[config.mk]
export PLATFORM = asap7
export DESIGN_NAME = dma_wr_engine
export DESIGN_NICKNAME = d
export VERILOG_FILES = /design/src/rtl/dma_pkg.sv /design/src/rtl/tlp_hdr_mwr3.sv /design/src/rtl/dma_wr_engine.sv
export SDC_FILE = /design/constraint.sdc
export NUM_CORES = 1
export LEC_CHECK = 0
export BUFFER_PORTS_ARGS = -buffer_cell BUFx2_ASAP7_75t_R
export CORE_MARGIN = 1
export CORE_UTILIZATION = 40
export CORNER = TC
export CTS_BUF_LIST = BUFx8_ASAP7_75t_R BUFx16f_ASAP7_75t_R
export CTS_CLUSTER_SIZE = 16
export DETAILED_ROUTE_END_ITERATION = 16
export SKIP_LAST_GASP = 1
export SLEW_MARGIN = 5
export SYNTH_ARGS = -nofsm -noshare
export SYNTH_HDL_FRONTEND = slang
export SYNTH_SLANG_ARGS = --single-unit
[constraint.sdc]
# times in ps, capacitances in fF
create_clock -name clk_in -period 570 [get_ports clk_in]
set_clock_uncertainty 15 [all_clocks]
set_input_delay 114 -clock clk_in [delete_from_list [all_inputs] [get_ports clk_in]]
set_output_delay 114 -clock clk_in [all_outputs]
set_load 0.5 [all_outputs]
[src/rtl/dma_pkg.sv]
// Shared types and constants for the DMA write engine and its TLP header packer.
package dma_pkg;

  typedef enum logic [2:0] {
    IDLE,
    HDR0,
    HDR1,
    DATA,
    TOK0,
    TOK1,
    TOKD
  } state_t;

  localparam logic REG_DMABASE = 1'b0;
  localparam logic REG_DMACTRL = 1'b1;

  localparam logic [6:0] FMT_TYPE_MWR3 = 7'b10_00000;

  localparam int unsigned TLP_QWS = 16;
  localparam int unsigned QCNT_W  = 4;

  // Payload lengths in DWs: a full data TLP and the single-QW completion token.
  localparam logic [9:0] DATA_LEN_DW  = 10'd32;
  localparam logic [9:0] TOKEN_LEN_DW = 10'd2;

endpackage

[src/rtl/tlp_hdr_mwr3.sv]
// Combinational packer for a 3DW memory-write TLP header (no TC/attr/TD/EP, all byte enables set).
module tlp_hdr_mwr3
  import dma_pkg::*;
(
  input  logic [9:0]  length,
  input  logic [15:0] rid,
  input  logic [7:0]  tag,
  input  logic [31:0] addr,
  output logic [31:0] dw0,
  output logic [31:0] dw1,
  output logic [31:0] dw2
);

  assign dw0 = {1'b0, FMT_TYPE_MWR3, 8'h00, 6'h00, length};
  assign dw1 = {rid, tag, 4'hF, 4'hF};
  assign dw2 = {addr[31:2], 2'b00};

endmodule

[src/rtl/dma_wr_engine.sv]
// Endpoint DMA write engine: streams N x 128-byte MWr TLPs of source data, then one
// 8-byte MWr carrying a completion token to the programmed base address.
module dma_wr_engine
  import dma_pkg::*;
#(
  parameter logic [63:0] TOKEN       = 64'hCAFEF00DC0DEFACE,
  parameter logic [31:0] DATA_OFFSET = 32'h40,
  parameter int unsigned CNT_WIDTH   = 16
) (
  input  logic        clk_in,
  input  logic        rstn,
  input  logic [15:0] rid_in,
  input  logic        cfg_wrValid_in,
  input  logic        cfg_wrAddr_in,
  input  logic [31:0] cfg_wrData_in,
  input  logic [63:0] src_data_in,
  input  logic        src_valid_in,
  output logic        src_ready_out,
  output logic [63:0] tx_data_out,
  output logic        tx_sop_out,
  output logic        tx_eop_out,
  output logic        tx_valid_out,
  input  logic        tx_ready_in,
  output logic        busy_out
);

  state_t                 state, state_next;
  logic [31:0]            base;
  logic [31:0]            base_latched;
  logic [31:0]            addr;
  logic [CNT_WIDTH-1:0]   remaining;
  logic [7:0]             tag;
  logic [QCNT_W-1:0]      qcnt;

  logic                   start;
  logic                   last_qw;
  logic                   data_xfer;
  logic                   tok_hdr;
  logic [31:0]            hdr_dw0, hdr_dw1, hdr_dw2;

  assign start     = (state == IDLE) && cfg_wrValid_in && (cfg_wrAddr_in == REG_DMACTRL)
                     && (cfg_wrData_in[CNT_WIDTH-1:0] != '0);
  assign last_qw   = (qcnt == QCNT_W'(TLP_QWS - 1));
  assign data_xfer = (state == DATA) && src_valid_in && tx_ready_in;
  assign tok_hdr   = (state == TOK0) || (state == TOK1);
  assign busy_out  = (state != IDLE);

  tlp_hdr_mwr3 u_hdr (
    .length (tok_hdr ? TOKEN_LEN_DW : DATA_LEN_DW),
    .rid    (rid_in),
    .tag    (tag),
    .addr   (tok_hdr ? base_latched : addr),
    .dw0    (hdr_dw0),
    .dw1    (hdr_dw1),
    .dw2    (hdr_dw2)
  );

  always_ff @(posedge clk_in or negedge rstn) begin
    if (!rstn) state <= IDLE;
    else       state <= state_next;
  end

  // Outputs are decoded from state so a reset clears the TX port without waiting for a clock.
  always_comb begin
    state_next    = state;
    tx_valid_out  = 1'b0;
    tx_sop_out    = 1'b0;
    tx_eop_out    = 1'b0;
    tx_data_out   = '0;
    src_ready_out = 1'b0;
    case (state)
      IDLE: if (start) state_next = HDR0;
      HDR0, TOK0: begin
        tx_valid_out = 1'b1;
        tx_sop_out   = 1'b1;
        tx_data_out  = {hdr_dw1, hdr_dw0};
        if (tx_ready_in) state_next = (state == HDR0) ? HDR1 : TOK1;
      end
      HDR1, TOK1: begin
        tx_valid_out = 1'b1;
        tx_data_out  = {32'h0, hdr_dw2};
        if (tx_ready_in) state_next = (state == HDR1) ? DATA : TOKD;
      end
      DATA: begin
        tx_valid_out  = src_valid_in;
        src_ready_out = tx_ready_in;
        tx_data_out   = src_data_in;
        tx_eop_out    = last_qw;
        if (data_xfer && last_qw)
          state_next = (remaining > CNT_WIDTH'(1)) ? HDR0 : TOK0;
      end
      TOKD: begin
        tx_valid_out = 1'b1;
        tx_eop_out   = 1'b1;
        tx_data_out  = TOKEN;
        if (tx_ready_in) state_next = IDLE;
      end
      default: state_next = IDLE;
    endcase
  end

  always_ff @(posedge clk_in or negedge rstn) begin
    if (!rstn) begin
      base         <= '0;
      base_latched <= '0;
      addr         <= '0;
      remaining    <= '0;
      tag          <= '0;
      qcnt         <= '0;
    end else begin
      if (cfg_wrValid_in && (cfg_wrAddr_in == REG_DMABASE))
        base <= {cfg_wrData_in[31:3], 3'b000};
      if (start) begin
        remaining    <= cfg_wrData_in[CNT_WIDTH-1:0];
        addr         <= base + DATA_OFFSET;
        base_latched <= base;
      end
      if ((state == HDR1) && tx_ready_in)
        qcnt <= '0;
      if (data_xfer) begin
        qcnt <= qcnt + QCNT_W'(1);
        if (last_qw) begin
          tag       <= tag + 8'd1;
          addr      <= addr + 32'd128;
          remaining <= remaining - CNT_WIDTH'(1);
        end
      end
      if ((state == TOKD) && tx_ready_in)
        tag <= tag + 8'd1;
    end
  end

endmodule

Yosys cells after proc, flatten, opt, wreduce, memory -nomap -nowiden. Cells that the tools add are included.

Register bits after elaboration: 121. Bits in latches: 0. Bits in writable memories: 0. Bits in read-only memories: 0. Logic and storage cells: 74. Memories kept: 0.

Add/sub/neg operators: 5. Multipliers: 0. Div/mod/pow operators: 0. Magnitude comparators: 1. Eq/ne operators: 12. Shifts and indexed selects: 0. Multiplexer cells: 27. Bitwise logic cells: 1. Reductions and logical operators: 21.

Operators by type and width (count): $pmux 64 s4 (1); $mux 32 (4); $mux 16 (3); $add 32x7->32 const B (1); $add 32x8->32 const B (1); $mux 3 (8); $mux 8 (3); $gt 16x1->1 const B (1); $reduce_bool 16->1 (1); $sub 16x1->16 const B (1); $pmux 3 s5 (1); $eq 3x3->1 const B (3); $logic_and 1x1->1 (9); $add 8x1->8 const B (1); $mux 4 (2); $ne 2x2->1 const B (4); $eq 3x2->1 const B (2); $mux 6 (1); $reduce_bool 2->1 (3); $reduce_and 5->1 (1); $reduce_or 5->1 (1); $add 4x1->4 const B (1); $eq 4x4->1 const B (1); $pmux 1 s2 (2); other kinds (9) (11).

Logic depth before layout (Yosys ltp). Gate-level depths: netlist of run 1.

Depth after elaboration: 7. Depth in mapped cells: 9. Gate-level depth less buffers: 5.

By module. From an unflattened synthesis of run 1, not the netlist that was laid out.

Cells, all modules: 1105. Area, all modules: 138.539 um2.

Modules (own cells, without submodules): dma_wr_engine (instances 1, cells each 1007, area an instance 131.453 um2); tlp_hdr_mwr3 (instances 1, cells each 98, area an instance 7.086 um2).

Least setup slack after synthesis of run 1. OpenSTA, ideal clock, no wires.

Kind: input to register. From: in cfg_wrData_in[11]. To: reg addr[20]. Setup time: 27.6 ps. Arrival time: 330.3 ps. Data required time: 527.4 ps. Path slack: 197.0 ps. Stages on the path: 7. Buffers on the path: 2. Cell sequence: OR4x1 OR5x1 OA21x2 BUFx3 BUFx3 OR3x1 NAND3x1.

Word-level cells in the longest chain between the ends: 5.

RTL lines: start: declaration (RTL line dma_wr_engine.sv:15) `input logic [31:0] cfg_wrData_in,`; $reduce_bool 16->1 * (RTL line dma_wr_engine.sv:42) `&& (cfg_wrData_in[CNT_WIDTH-1:0] != '0);`; $logic_and 1x1->1 * (RTL line dma_wr_engine.sv:42); $mux 32 * (RTL line dma_wr_engine.sv:113) `if (start) begin`; $mux 32 (RTL line dma_wr_engine.sv:122) `if (last_qw) begin`; $mux 32 * (RTL line dma_wr_engine.sv:120) `if (data_xfer) begin`; end signal: assignment (RTL line dma_wr_engine.sv:115) `addr <= base + DATA_OFFSET;`; end signal: assignment (RTL line dma_wr_engine.sv:124) `addr <= addr + 32'd128;`; end: declaration (RTL line dma_wr_engine.sv:30) `logic [31:0] addr;`.

Mark *: on every way between the ends. The rest lies on a longest branch, timed or not. A chain may end at the register's enable or synchronous reset.

Worst setup path after layout of run 1.
From: reg state[0]. To: out tx_data_out[13].

Word-level cells in the longest chain between the ends: 4. Elaborated cells between the ends (all ways): 11. Those cells by class: 6 x eq/ne; 2 x mux; 3 x reduce/logical.

RTL lines: start: declaration (RTL line dma_wr_engine.sv:27) `state_t state, state_next;`; start signal: assignment (RTL line dma_wr_engine.sv:60) `else state <= state_next;`; $eq 3x3->1 (RTL line dma_wr_engine.sv:45, dma_wr_engine.sv:71); $logic_or 1x1->1 (RTL line dma_wr_engine.sv:45) `assign tok_hdr = (state == TOK0) || (state == TOK1);`; $mux 32 (RTL line dma_wr_engine.sv:52) `.addr (tok_hdr ? base_latched : addr),`; $pmux 64 s4 * (RTL line dma_wr_engine.sv:71) `case (state)`; end: declaration (RTL line dma_wr_engine.sv:19) `output logic [63:0] tx_data_out,`.

Marked as above.

==> run summary, run 1 <==
Port Buffer Count - 186
Least-Margin Pin Slew - 240 ps
Synth cell types - 43
Slew Viols, Final - 0
Vias - 9268
Register area share after synthesis - 39.5%
Rel. slew slack - 25.0%
Minimum clock period - 516 ps
DRC Markers - 0
M4 WL post-DR - 343 um
Setup TNS - 0 ps
Core area - 282 um^2
Htree depth - 4
Static Leak - 104 nW
Boundary pin count - 187
First-pass GRT wire length - 4.51 mm
Initial DRC Count - 221
Register Area - 45.1 um^2
Worst vdd ir - 3.06 mV
Via density - 7.62
CTS root buffer - BUFx8
Outcome - complete, no violations
Area Growth Syn to Fin - 22.4%
Synth Flop Type - DFFASRHQNx1
Total track usage - 9.80%
Post-DP HPWL - 2.10 mm
Share of the synthesized area in the top cell type - 39.5%
Worst-Skew Late Latency - 84 ps
Synth Register Bits - 119
Hold_buf cts - 0
Synth top area cells - DFFASRHQNx1 40%, AO21x1 6.7%, NOR2x1 4.3%
Mapped cell area - 114 um^2
Final setup violating endpoints - 0
CP Data Required Time - 441 ps
Gpl congestion - 0.574
Share of cells above drive strength 1 - 35.9%
Fillcell total - 1529
Post-route ant nets - 0
Setup Fix Bufs, Post-CTS - 0
PwrDens - 7970 nW/um^2
Row cnt - 62
Most frequent cell after synthesis - DFFASRHQNx1
Clk sink count - 119
Wire length per cell - 2.39 um
First-pass DRT Iterations - 4
Vias in the first global route - 8146
Nets - 1199
Die X-Extent - 18.9 um
Worst Setup Start Kind - register
CTS tree - built
Die ar. - 357 um^2
Max Freq - 1940 MHz
Pin count of the biggest net entering global routing - 72
CTS Buf Count - 17
Yosys Warn Count - 1
Multi-input logic area - 62.3 um^2
Crit end category - output pin
Syn Area/Cell - 0.141 um^2
Post-CTS Resized - 0
Total grt overflow - 0
Initial Util - 40.5%
Clock buffer depth - 2
Post-Syn Instances - 808
Height of the die - 18.9 um
WP data arrival - 387 ps
Clk pin slew, worst setup/hold paths - 13 ps
M3 wire len - 1.30 mm
Commonest cells post-synth - 119 x DFFASRHQNx1, 88 x AO21x1, 56 x NOR2x1, 51 x BUFx2, 46 x NAND2x1
Post-route setup slack - 54.0 ps
RSZ-0062 raised after global routing - no
Top cell type by total area after synthesis - DFFASRHQNx1
WL final - 2.91 mm
Maxcap violations - 0
Crit Path Class - reg2out
Final Hold Viols - 0
Async set-reset flop share out of synthesis - 100%
Setup WS pre-CTS - 142 ps
Ant. Diodes - 0
Tightest Hold Check Type - in2reg
M2 wire length - 1.21 mm
Tcrit/Tclk final - 90.5%
Crit Path Max Fanout - 42
## registers in the layout, indices dropped and copies added, names as in the netlist
| register | count |
|---|---|
| tag | 8 |
| addr | 30 |
| qcnt | 4 |
| remaining | 16 |
| base_latched | 29 |
| state | 3 |
| base | 29 |
## power breakdown
group	switching, W	internal [W]	leakage, nW
registers	0.0000986	0.000333	21.8
logic	0.000149	0.000190	72.5
clock network	0.000132	0.000210	9.92
## metal layers
layer | GRT usage [%] | vias up | part of all wire [%]
M7 | 0 | - | 0
M6 | 0 | 0 | 0
M5 | 1.98 | 2 | 1.9
M4 | 3.43 | 59 | 12
M3 | 17.8 | 608 | 45
M2 | 25.1 | 5231 | 42
M1 | - | 3368 | -
## logic make-up (layout without fill, tap and decap cells)
group	Yosys count	count (layout)	share of synthesized area [%]
compound gates	295	295	29.6
xor+xnor	21	21	2.98
buf+inv	103	270	5.83
flops	119	119	39.5
other cells	1	119	0.0383
simple gates	269	269	22.0
## per-stage QoR
| step | hold WS (ps) | std cells | total power [W] | instance area, um^2 | util [%] |
|---|---|---|---|---|---|
| finish | 37.0 | 1217 | 0.00111 | 140 | 49.6 |
| detailed placement | 43.3 | 1186 | 0.000775 | 133 | 47.1 |
| global placement | 42.5 | 1186 | 0.000773 | 133 | 47.1 |
| CTS | 38.9 | 1217 | 0.00112 | 140 | 49.6 |
| floorplan | 40.3 | 926 | 0.000672 | 119 | - |
| global route | 34.6 | 1217 | 0.00115 | 140 | 49.6 |
## worst max-delay path, stage by stage, from the launching register on
cell         delay (ps)
DFFASRHQNx1          61
BUFx3                61
OR3x1               113
OAI21x1              30
BUFx2                25
## worst paths after layout
| path | startpoint | to | slack (ps) | depth (start not counted) |
|---|---|---|---|---|
| min | cfg_wrData_in[30] | base[30]$_DFFE_PN0P_ | 37 | 2 |
| max | state[0]$_DFFE_PN0P_ | tx_data_out[13] | 54 | 4 |
| min in group asynchronous | rstn | base[3]$_DFFE_PN0P_ | 47 | 1 |
| max reg2reg | state[1]$_DFFE_PN0P_ | addr[26]$_DFF_PN0_ | 130 | 6 |
| min reg2reg | base_latched[8]$_DFFE_PN0P_ | base_latched[8]$_DFFE_PN0P_ | 43 | 1 |
| max in group asynchronous | rstn | base_latched[10]$_DFFE_PN0P_ | 356 | 2 |
## area by class of cell
cell class                 instances  area share, %
multi-input combinational        585           44.6
tap                              124           2.59
timing repair buffer             198           10.7
clock buffer                      17           3.80
clock inverter                    14           1.05
sequential                       119           32.3
tie                              119           3.72
inverter                          41           1.28
## placed cells by master, fill, tap and decap left out, types with 4 or more instances in the layout
master / instances
BUFx2: 185
AO221x1: 27
DFFASRHQNx1: 119
AO21x1: 88
OAI21x1: 31
AND3x1: 15
OR5x1: 7
OAI22x1: 12
XNOR2x2: 7
AOI21x1: 38
OA211x2: 28
TIEHIx1: 119
NOR3x1: 6
OR4x1: 23
AND5x1: 4
XOR2x2: 12
OR2x2: 24
NAND2x1: 46
AO32x1: 18
BUFx16f: 16
BUFx3: 9
AND2x2: 41
AND4x1: 8
AOI221x1: 4
OA21x2: 33
OR3x1: 28
INVx1: 42
NOR2x1: 56
Note: power is estimated with default switching activity, not from simulation.
==> inputs of run 2 (changes only) <==
- CORE_ASPECT_RATIO: default -> 0.9
==> run 2 against run 1 <==
  * Final area decreased by 0.15%
  * Hold slack improved by 2.3 ps
  * Critical path type unchanged
  * Global-route usage about the same
  * Total power about the same
  * Setup slack got worse by 3.0 ps
  * Critical path depth unchanged
  * Largest cell class unchanged
  * Largest power group unchanged
  * Critical endpoint is now tx_data_out[16]
==> run summary, run 2 (synthesized netlist as in run 1, its figures left out) <==
Outcome - complete, no violations
Total track usage - 9.76%
Clock buffer depth - 2
Slew Viols, Final - 0
Port Buffer Count - 186
Post-DP HPWL - 2.11 mm
PwrDens - 7970 nW/um^2
Height of the die - 18.0 um
Tcrit/Tclk final - 91.1%
Clk pin slew, worst setup/hold paths - 12 ps
Via density - 7.55
Wire length per cell - 2.41 um
DRC Markers - 0
Crit Path Max Fanout - 12
Clk sink count - 119
Boundary pin count - 187
RSZ-0062 raised after global routing - no
Crit end category - output pin
Final Hold Viols - 0
Htree depth - 4
Non-filler instance count after layout - 1212
Vias in the first global route - 8085
Post-CTS Resized - 0
CP Launch Point - state[2]$_DFFE_PN0P_
Share of cells above drive strength 1 - 35.9%
Post-route ant nets - 0
WL final - 2.92 mm
Worst-Skew Late Latency - 78 ps
Gpl congestion - 0.567
Nets - 1199
Crit Path Class - reg2out
Setup TNS - 0 ps
Final setup violating endpoints - 0
Area Growth Syn to Fin - 22.3%
First-pass DRT Iterations - 4
Setup Fix Bufs, Post-CTS - 0
Tightest Hold Check Type - in2async
Fillcell total - 1533
WP data arrival - 390 ps
Number of flip-flops in the largest register - 30
First-pass GRT wire length - 4.42 mm
Commonest non-fill, non-tap cell in the layout - BUFx2
Initial Util - 40.3%
Hold_buf cts - 0
Maxcap violations - 0
Minimum clock period - 519 ps
Static Leak - 105 nW
Total grt overflow - 0
Die X-Extent - 19.8 um
Largest reg by FF count - addr
Pin count of the biggest net entering global routing - 53
Final Util - 49.3%
Design area - 140 um^2
CTS root buffer - BUFx8
Max Freq - 1930 MHz
Reg-to-reg startpoint - state[1]$_DFFE_PN0P_
Ant. Diodes - 0
CTS tree - built
DP Cell Count - 1180
Rel. slew slack - 42.3%
Die ar. - 357 um^2
Row cnt - 59
Most frequent cells in the layout - 185 x BUFx2, 119 x DFFASRHQNx1, 119 x TIEHIx1
Worst Setup Start Kind - register
CTS Buf Count - 17
DP Area - 133 um^2
CP Data Required Time - 441 ps
Worst vdd ir - 3.72 mV
Core area - 283 um^2
Initial DRC Count - 280
Least-Margin Pin Slew - 185 ps
Hold WS - 39.4 ps
Vias - 9154
Biggest regs - addr: 30 flops, base: 29 flops, base_latched: 29 flops
-- run 2: cell count changes in the layout (fill, tap and decap cells not counted) --
cell          previous run  this run
BUFx10                   1         2
BUFx3                    9         8
BUFx8                    1         3
CKINVDCx5p33             1         0
INVx2                    1         4
INVx3                    3         1
INVx4                    2         6
INVx5                    3         1
INVx6                    3         0
-- run 2: power by group --
| part | internal [W] | switching, W |
|---|---|---|
| logic | 0.000189 | 0.000149 |
| registers | 0.000333 | 0.0000990 |
| clock network | 0.000217 | 0.000124 |
-- run 2: worst paths after layout --
check	slack, ps	to	depth (start not counted)
setup / recovery	51	tx_data_out[16]	4
hold / removal	39	base[3]$_DFFE_PN0P_	1
hold reg to reg	42	base_latched[21]$_DFFE_PN0P_	1
max in group asynchronous	351	addr[10]$_DFF_PN0_	2
setup reg to reg	110	addr[16]$_DFF_PN0_	6
min in group clk_in	42	base_latched[21]$_DFFE_PN0P_	1
-- run 2: worst max-delay path, cell delays in order (launching register included) --
cell and delay, ps:
DFFASRHQNx1 92, INVx1 55, OR3x1 96, OAI22x1 37, BUFx2 30
-- run 2: metal layers --
metal | global-route usage [%] | routed length [um] | vias up
M7 | 0 | 0 | -
M2 | 25.0 | 1190 | 5080
M3 | 17.9 | 1280 | 632
M1 | - | - | 3370
M6 | 0 | 0 | 0
M5 | 1.94 | 57 | 0
M4 | 3.32 | 388 | 72
-- run 2: area by class of cell --
cell class | count | area [um^2] | area share, %
inverters | 41 | 1.79 | 1.29
clock buffers | 19 | 5.66 | 4.05
well taps | 118 | 3.44 | 2.47
repair buffers | 198 | 15.0 | 10.8
multi-input cells | 585 | 62.3 | 44.7
tie cells | 119 | 5.21 | 3.73
flip-flops and latches | 119 | 45.1 | 32.3
clock inverters | 13 | 0.977 | 0.700
-- run 2: through the flow --
| stage | worst slack (ps) | total power, W |
|---|---|---|
| after floorplan | 197 | 0.000672 |
| after global placement | 110 | 0.000773 |
| after detailed placement | 108 | 0.000774 |
| after CTS | 45.4 | 0.00112 |
| after global routing | 32.8 | 0.00115 |
| final | 51.0 | 0.00111 |
